--- src/rtl/wb_rr_arbiter.sv ---
// Round-robin Wishbone B4 classic arbiter: N masters share one slave port.
// Grant is held for a whole cyc tenure; a watchdog aborts stalled strobes with err.
module wb_rr_arbiter #(
    parameter int NUM_MASTERS = 2,
    parameter int AW          = 32,
    parameter int DW          = 32,
    parameter int TIMEOUT     = 255
) (
    input  logic                        wb_clk_i,
    input  logic                        wb_rst_i,
    input  logic [NUM_MASTERS-1:0]      m_cyc_i,
    input  logic [NUM_MASTERS-1:0]      m_stb_i,
    input  logic [NUM_MASTERS-1:0]      m_we_i,
    input  logic [NUM_MASTERS*AW-1:0]   m_adr_i,
    input  logic [NUM_MASTERS*DW-1:0]   m_dat_i,
    input  logic [NUM_MASTERS*DW/8-1:0] m_sel_i,
    output logic [DW-1:0]               m_dat_o,
    output logic [NUM_MASTERS-1:0]      m_ack_o,
    output logic [NUM_MASTERS-1:0]      m_err_o,
    output logic                        s_cyc_o,
    output logic                        s_stb_o,
    output logic                        s_we_o,
    output logic [AW-1:0]               s_adr_o,
    output logic [DW-1:0]               s_dat_o,
    output logic [DW/8-1:0]             s_sel_o,
    input  logic [DW-1:0]               s_dat_i,
    input  logic                        s_ack_i,
    input  logic                        s_err_i,
    output logic [NUM_MASTERS-1:0]      grant_o
);
    localparam int N   = NUM_MASTERS;
    localparam int SW  = DW / 8;
    localparam int IW  = $clog2(N);
    localparam int WDW = (TIMEOUT > 0) ? $clog2(TIMEOUT + 1) : 1;
    localparam logic [WDW-1:0] WD_LAST = WDW'(TIMEOUT - 1);

    typedef enum logic [1:0] {ST_IDLE, ST_BUSY, ST_ABORT} state_t;

    state_t           state_q, state_d;
    logic [N-1:0]     grant_q, grant_d;
    logic [IW-1:0]    gidx_q, gidx_d;
    logic [IW-1:0]    last_q, last_d;
    logic [WDW-1:0]   wdog_q, wdog_d;
    logic             err_pend_q, err_pend_d;

    logic [IW-1:0]    win_idx;
    logic [IW-1:0]    cand;
    logic             win_found;
    logic             sel_cyc, sel_stb, sel_we;
    logic [AW-1:0]    sel_adr;
    logic [DW-1:0]    sel_dat;
    logic [SW-1:0]    sel_sel;
    logic             busy;

    // Rotating priority: first requester after the last one served.
    always_comb begin
        win_idx   = '0;
        cand      = '0;
        win_found = 1'b0;
        for (int k = 1; k <= N; k++) begin
            cand = IW'((int'(last_q) + k) % N);
            if (!win_found && m_cyc_i[cand]) begin
                win_idx   = cand;
                win_found = 1'b1;
            end
        end
    end

    always_comb begin
        sel_cyc = m_cyc_i[gidx_q];
        sel_stb = m_stb_i[gidx_q];
        sel_we  = m_we_i[gidx_q];
        sel_adr = m_adr_i[int'(gidx_q)*AW +: AW];
        sel_dat = m_dat_i[int'(gidx_q)*DW +: DW];
        sel_sel = m_sel_i[int'(gidx_q)*SW +: SW];
    end

    always_comb begin
        busy    = (state_q == ST_BUSY);
        s_cyc_o = busy & sel_cyc;
        s_stb_o = busy & sel_cyc & sel_stb;
        s_we_o  = busy & sel_we;
        s_adr_o = busy ? sel_adr : '0;
        s_dat_o = busy ? sel_dat : '0;
        s_sel_o = busy ? sel_sel : '0;
        m_dat_o = s_dat_i;
        grant_o = grant_q;
        m_ack_o = '0;
        m_err_o = '0;
        if (busy && sel_cyc) begin
            m_ack_o[gidx_q] = s_ack_i;
            m_err_o[gidx_q] = s_err_i;
        end else if (state_q == ST_ABORT && err_pend_q) begin
            m_err_o[gidx_q] = 1'b1;
        end
    end

    always_comb begin
        state_d    = state_q;
        grant_d    = grant_q;
        gidx_d     = gidx_q;
        last_d     = last_q;
        wdog_d     = '0;
        err_pend_d = 1'b0;
        case (state_q)
            ST_IDLE: begin
                if (win_found) begin
                    grant_d          = '0;
                    grant_d[win_idx] = 1'b1;
                    gidx_d           = win_idx;
                    state_d          = ST_BUSY;
                end
            end
            ST_BUSY: begin
                if (!sel_cyc) begin
                    last_d  = gidx_q;
                    grant_d = '0;
                    state_d = ST_IDLE;
                end else if (sel_stb && !s_ack_i && !s_err_i) begin
                    // A response in the expiry cycle still completes normally.
                    if (TIMEOUT != 0 && wdog_q == WD_LAST) begin
                        state_d    = ST_ABORT;
                        err_pend_d = 1'b1;
                    end else if (TIMEOUT != 0) begin
                        wdog_d = wdog_q + 1'b1;
                    end
                end
            end
            ST_ABORT: begin
                if (!sel_cyc) begin
                    last_d  = gidx_q;
                    grant_d = '0;
                    state_d = ST_IDLE;
                end
            end
            default: begin
                grant_d = '0;
                state_d = ST_IDLE;
            end
        endcase
    end

    always_ff @(posedge wb_clk_i or posedge wb_rst_i) begin
        if (wb_rst_i) begin
            state_q    <= ST_IDLE;
            grant_q    <= '0;
            gidx_q     <= '0;
            last_q     <= IW'(N - 1);
            wdog_q     <= '0;
            err_pend_q <= 1'b0;
        end else begin
            state_q    <= state_d;
            grant_q    <= grant_d;
            gidx_q     <= gidx_d;
            last_q     <= last_d;
            wdog_q     <= wdog_d;
            err_pend_q <= err_pend_d;
        end
    end
endmodule
--- config.mk ---
export PLATFORM = ihp-sg13g2
export DESIGN_NAME = wb_rr_arbiter
export DESIGN_NICKNAME = d
export VERILOG_FILES = /design/src/rtl/wb_rr_arbiter.sv
export SDC_FILE = /design/constraint.sdc
export NUM_CORES = 1
export LEC_CHECK = 0
export BUFFER_PORTS_ARGS = -buffer_cell sg13g2_buf_1
export CAP_MARGIN = 20
export CORE_ASPECT_RATIO = 2
export CORE_MARGIN = 18
export CORE_UTILIZATION = 33
export DETAILED_ROUTE_END_ITERATION = 8
export GPL_ROUTABILITY_DRIVEN = 0
export PLACE_DENSITY = 0.84
export SYNTH_ARGS = -nofsm -noshare
export SYNTH_HDL_FRONTEND = slang
export SYNTH_SLANG_ARGS = --single-unit
--- constraint.sdc ---
create_clock -name wb_clk_i -period 1.05 [get_ports wb_clk_i]
set_clock_uncertainty 0.2 [all_clocks]
set_input_delay 0.105 -clock wb_clk_i [delete_from_list [all_inputs] [get_ports wb_clk_i]]
set_output_delay 0.105 -clock wb_clk_i [all_outputs]
set_load 0.01 [all_outputs]
==> metrics.yaml, run 1 <==
finish:
  syn_to_final_growth_pct: 94.6
  fin_area_sq_um: 7130
  fin_nets: 794
  num_antenna_cells: 0
  final_common_cell: "buf_1"
  final_cell_mix: "188 x buf_1, 84 x buf_2, 73 x nand2b_1"
  drive_gt1_frac: 0.314
power:
  power_density_nw_per_um2: 1030
  peakVddDrop_mv: 12.7
  p_leak_nw: 313
routing:
  drc_errors: 0
  wl_metal4_mm: 1.32
  vias: 3442
  drtAntennaViolNets: 0
  wl_metal2_mm: 9.50
  routed_via_density: 5.58
  drt-total-wl_mm: 17.2
  drt_iter0_drc: 286
  dr.pass1.iters: 4
  wl_metal3_mm: 6.39
  wl_per_cell_microns: 27.9
place:
  io_buffers: 222
  hpwl_mm: 13.1
  place_ws_ns: -0.117
  dpl_cell_area_sq_um: 5520
floorplanning:
  io-pin-count: 287
  die_w_microns: 111
  die_y_microns: 185
  dieArea_sq_um: 20500
  initial_core_util: 0.336
  core_area_sq_um: 10900
  tapCellCount: 0
  rows: 39
worst_setup_path:
  worstSetupStartpointType: "flop"
  startpoint: "gidx_q$_DFFE_PP0P_"
  r2r_slack_ns: -0.23
  cp_max_fo: 4
  worstPathArrival_ns: 0.99
  r2r-end: "grant_o[1]$_DFFE_PP0P_"
  timing.rr.start: "state_q[1]$_DFFE_PP0P_"
  required_ns: 0.74
  rr_worst_depth: 5
  critPathCaptureType: "primary output"
  setup.worst_path.class: "flop to primary output"
logic_synthesis:
  yosysWarnings: 1
  yosysSeqAreaShare: 0.200
  synth_area_sq_um: 3670
  syn_inst: 356
  synth_nets: 534
  synth_seq_cells: 15
  avgSynthCellArea_sq_um: 10.3
  ys_types: 24
cts:
  cts_buffers: 5
  cts_max_path_buffers: 2
  cts_hold_buf: 0
  htree_levels: 2
  cts_sinks: 15
  path_clk_slew_ns: 0.03
  cts_tree: "built"
  clk_latency_ns: 0.14
  cts-root-buf: "buf_8"
worst_hold_path:
  worstHoldStart: "s_dat_i[15]"
  hp-class: "input pin to primary output"
  hold_end: "m_dat_o[15]"
  hold_path_depth: 0
global_routing:
  grt_usage: 0.102
  grt_pass1_vias: 3120
  antenna_found_initial: 0
  grt_pass1_wl_mm: 22.7
  grt_max_degree: 9
  overflow: 0
timing:
  fin_crit_ns: 1.29
  slew_viol_final: 0
  setup_tns_ns: -13.84
  max_freq_mhz: 773
  slew_headroom: 0.884
  setup_viol: 89
  setup_ws_ns: -0.244
  drv_fanout: 0
  fin_hold_ws_ns: 0.0100
  period_share: 1.23
  hold_viol_final: 0
  rsz0062_at_grt: "true"
  worst_pin_slew_ns: 0.291
flow_run:
  cap_violations: 0
outcome:
  failed_checks: "negative setup slack"
  status: "finished with violations"
-- critical path, cell delays in order (launching register included) --
cell      delay, ns
dfrbpq_2       0.21
mux2_2         0.18
buf_1          0.10
and2_2         0.14
and3_1         0.13
buf_2          0.09
-- worst max path at each step --
stage | slack (ns) | cells past startpoint | end
after floorplan | -0.08 | 5 | wdog_q[5]$_DFF_PP0_
after global routing | -0.31 | 5 | m_err_o[0]
after detailed placement | -0.12 | 5 | s_dat_o[15]
final | -0.24 | 5 | m_ack_o[1]
after global placement | -0.09 | 5 | s_dat_o[15]
after CTS | -0.20 | 5 | m_err_o[0]
-- what timing repair did --
action / 4_1_cts / 5_1_grt
endpoints found under the setup margin: 88 / 90
pin swaps: 23 / 25
setup buffers: 17 / 8
resized for setup: 103 / 116
-- state kept, by name, indices dropped and copies added, names as in the netlist --
name and cells:
last_q 1, err_pend_q 1, state_q 2, wdog_q 8, gidx_q 1, grant_o 2
-- power by group --
part	total [mW]	internal (mW)	switching (mW)
logic	5.84	3.43	2.41
registers	0.942	0.890	0.0520
clock network	0.558	0.374	0.184
total	7.34	4.69	2.64
-- layer usage --
| metal | share of wire | up-vias | global-route usage |
|---|---|---|---|
| Metal1 | - | 1659 | - |
| Metal3 | 0.37 | 185 | 0.130 |
| Metal5 | 0 | - | 0 |
| Metal4 | 0.077 | 0 | 0.00977 |
| Metal2 | 0.55 | 1598 | 0.292 |
-- cell type report --
cell class | instances | area (sq um)
fill | 537 | 3760
clock inverter | 1 | 5.44
multi-input combinational | 279 | 2750
timing repair buffer | 310 | 3470
clock buffer | 7 | 132
inverter | 5 | 27.2
sequential | 15 | 744
-- cell usage after synthesis, drive strengths merged --
| master | n | area share |
|---|---|---|
| nand4 | 5 | 0.015 |
| xnor2 | 1 | 0.0040 |
| dfrbpq | 15 | 0.20 |
| nand2 | 75 | 0.15 |
| mux2 | 3 | 0.015 |
| nand3 | 4 | 0.0099 |
| and3 | 3 | 0.010 |
| nor2b | 5 | 0.012 |
| o21ai | 6 | 0.015 |
| inv | 5 | 0.0074 |
| buf | 57 | 0.12 |
| xor2 | 4 | 0.016 |
| nor3 | 2 | 0.0050 |
| nor2 | 12 | 0.024 |
| and4 | 1 | 0.0040 |
| nand2b | 75 | 0.19 |
| and2 | 7 | 0.017 |
| a21oi | 72 | 0.18 |
| a22oi | 1 | 0.0030 |
| a21o | 3 | 0.010 |
-- cells by family (layout without fill, tap and decap cells) --
group                     after synthesis  count (layout)  synth area share
AOI/OAI and AO/OA                      82              82             0.206
DFF                                    15              15             0.200
and+or+nand+nor                       189             189             0.433
muxes                                   3               3            0.0153
buffers and inverters                  62             323             0.125
xor gates and xnor gates                5               5            0.0198
-- metrics by stage --
step / total power [mW] / cells / utilization
detailed placement: 4.37 / 592 / 0.506
finish: 7.34 / 617 / 0.655
CTS: 6.01 / 611 / 0.580
global placement: 4.25 / 592 / 0.506
floorplan: 2.89 / 356 / -
global route: 7.69 / 617 / 0.655
(Power assumes the default switching activity.)
==> run 2: changes to the inputs <==
BUFFER_PORTS_ARGS = -buffer_cell sg13g2_buf_2   (was -buffer_cell sg13g2_buf_1)
CORE_UTILIZATION = 30   (was 33)
PLACE_DENSITY = 0.78   (was 0.84)
SKIP_LAST_GASP = 1   (was not set)
==> metrics.yaml, run 2 (synthesis results as in run 1) <==
outcome:
  status: "finished with violations"
  failed_checks: "negative setup slack"
finish:
  fin_nets: 794  # unchanged
  final_cell_mix: "233 x buf_2, 73 x nand2b_1, 70 x nand2_1"
  fin_area_sq_um: 7500  # +5.2%
  syn_to_final_growth_pct: 105
  final_common_cell: "buf_2"
  regMostFlops: "wdog_q"
  num_antenna_cells: 0  # unchanged
  drive_gt1_frac: 0.593  # +0.279
  largest_register_ffs: 8  # unchanged
floorplanning:
  tapCellCount: 0  # unchanged
  die_y_microns: 192  # +3.9%
  rows: 41  # +5.1%
  io-pin-count: 287  # unchanged
  die_w_microns: 114  # +3.3%
  dieArea_sq_um: 22000  # +7.3%
  initial_core_util: 0.304  # -0.0322
  core_area_sq_um: 12100  # +11%
worst_setup_path:
  crit_top_cell: "buf_8"
  timing.rr.start: "gidx_q$_DFFE_PP0P_"
  worstPathArrival_ns: 1.03  # +0.04 ns
  cpPeakStageDelay_ns: 0.21  # about the same
  path_buf_inv: 6  # +4
  rr_worst_depth: 6  # +1
  r2r_slack_ns: -0.22  # about the same
  cp_max_fo: 6  # +2
  required_ns: 0.74  # about the same
  critPathCaptureType: "primary output"
  cp_cell_sequence: "buf_4 > buf_8 > buf_8 > buf_8 > buf_8 > nand2b_1 > a21oi_2 > buf_2"
  worstSetupStartpointType: "flop"
  cpMaxStageDelayCell: "dfrbpq_2"
  setup.worst_path.class: "flop to primary output"
  r2r-end: "wdog_q[3]$_DFF_PP0_"
  path_delay_family: "buffers and inverters"
routing:
  wl_metal2_mm: 9.97  # +4.9%
  drt_iter0_drc: 184  # -36%
  routed_via_density: 5.27  # -5.5%
  wl_per_cell_microns: 26.6  # -4.5%
  drt-total-wl_mm: 16.4  # -4.5%
  dr.pass1.iters: 4  # unchanged
  drtAntennaViolNets: 0  # unchanged
  wl_metal3_mm: 5.54  # -13%
  wl_metal4_microns: 924  # -30%
  drc_errors: 0  # unchanged
  vias: 3254  # -5.5%
worst_hold_path:
  hold_path_depth: 0  # unchanged
  worstHoldStart: "s_dat_i[14]"
  hold_end: "m_dat_o[14]"
  hp-class: "input pin to primary output"
global_routing:
  overflow: 0  # unchanged
  antenna_found_initial: 0  # unchanged
  grt_max_degree: 9  # unchanged
  grt_pass1_wl_mm: 22.1  # -2.5%
  grt_usage: 0.0916  # -0.0101
  grt_pass1_vias: 3036  # -2.7%
cts:
  clk_latency_ns: 0.14  # about the same
  cts-root-buf: "buf_8"
  cts_max_path_buffers: 2  # unchanged
  cts_tree: "built"
  cts_hold_buf: 0  # unchanged
  cts_sinks: 15  # unchanged
  htree_levels: 2  # unchanged
  cts_buffers: 5  # unchanged
  path_clk_slew_ns: 0.02  # about the same
timing:
  rsz0062_at_grt: "true"
  drv_fanout: 0  # unchanged
  fin_crit_ns: 1.34  # +0.0422 ns
  period_share: 1.27  # +0.0402
  slew_headroom: 0.916  # +0.0315
  setup_viol: 88  # -1.1%
  worst_pin_slew_ns: 0.212  # -0.0790 ns
  setup_ws_ns: -0.286  # -0.0422 ns
  slew_viol_final: 0  # unchanged
  max_freq_mhz: 748  # -3.2%
  hold_viol_final: 0  # unchanged
power:
  power_density_nw_per_um2: 982  # -4.6%
  peakVddDrop_mv: 10.4  # -18%
  p_leak_nw: 374  # +20%
place:
  place_ws_ns: -0.176  # -0.0591 ns
  dpl_cell_area_sq_um: 5850  # +6.1%
  io_buffers: 222  # unchanged
  hpwl_mm: 13.1  # about the same
flow_run:
  cap_violations: 0  # unchanged
run 2: layer usage:
layer   part of all wire  GRT usage  vias to the layer above
Metal1                 -          -                     1660
Metal5                 0          0                        -
Metal3              0.34      0.107                      128
Metal2              0.61      0.266                     1466
Metal4             0.056     0.0110                        0
run 2: through the flow:
stage | power [mW] | std cells | util | hold slack (ns) | setup TNS (ns)
floorplan | 2.89 | 356 | - | 0.00383 | -0.448
global placement | 4.48 | 585 | 0.484 | 0.0100 | -4.96
detailed placement | 4.58 | 587 | 0.486 | 0.0100 | -7.14
CTS | 6.52 | 613 | 0.585 | 0.0100 | -16.35
global route | 7.73 | 617 | 0.623 | 0.0101 | -19.36
finish | 7.36 | 617 | 0.623 | 0.0100 | -15.30
run 2: timing repair:
action / 4_1_cts / 5_1_grt
setup buffers: 18 / 6
gates resized for setup: 123 / 54
hold endpoints to repair: 0 / 0
pin swaps: 14 / 38
endpoints found under the setup margin: 87 / 90
run 2: final cells by class:
| class | instances | area (sq um) |
|---|---|---|
| fill | 616 | 4550 |
| timing repair buffer | 310 | 3730 |
| multi-input combinational | 279 | 2860 |
| sequential | 15 | 744 |
| clock buffer | 7 | 132 |
| inverter | 5 | 27.2 |
| clock inverter | 1 | 5.44 |
run 2: worst max-delay path by stage:
stage,cells past startpoint,to,slack [ns],startpoint
6_report,8,s_adr_o[17],-0.29,gidx_q$_DFFE_PP0P_
5_1_grt,5,m_err_o[0],-0.35,gidx_q$_DFFE_PP0P_
4_1_cts,5,m_err_o[0],-0.26,gidx_q$_DFFE_PP0P_
3_5_place_dp,6,s_adr_o[10],-0.18,gidx_q$_DFFE_PP0P_
3_3_place_gp,6,s_adr_o[20],-0.13,gidx_q$_DFFE_PP0P_
2_1_floorplan,5,wdog_q[5]$_DFF_PP0_,-0.08,gidx_q$_DFFE_PP0P_
run 2: power by group:
group / total [mW] / internal, mW / switching, mW
clock network: 0.555 / 0.374 / 0.181
logic: 5.87 / 3.46 / 2.42
registers: 0.934 / 0.890 / 0.0441
total: 7.36 / 4.72 / 2.64
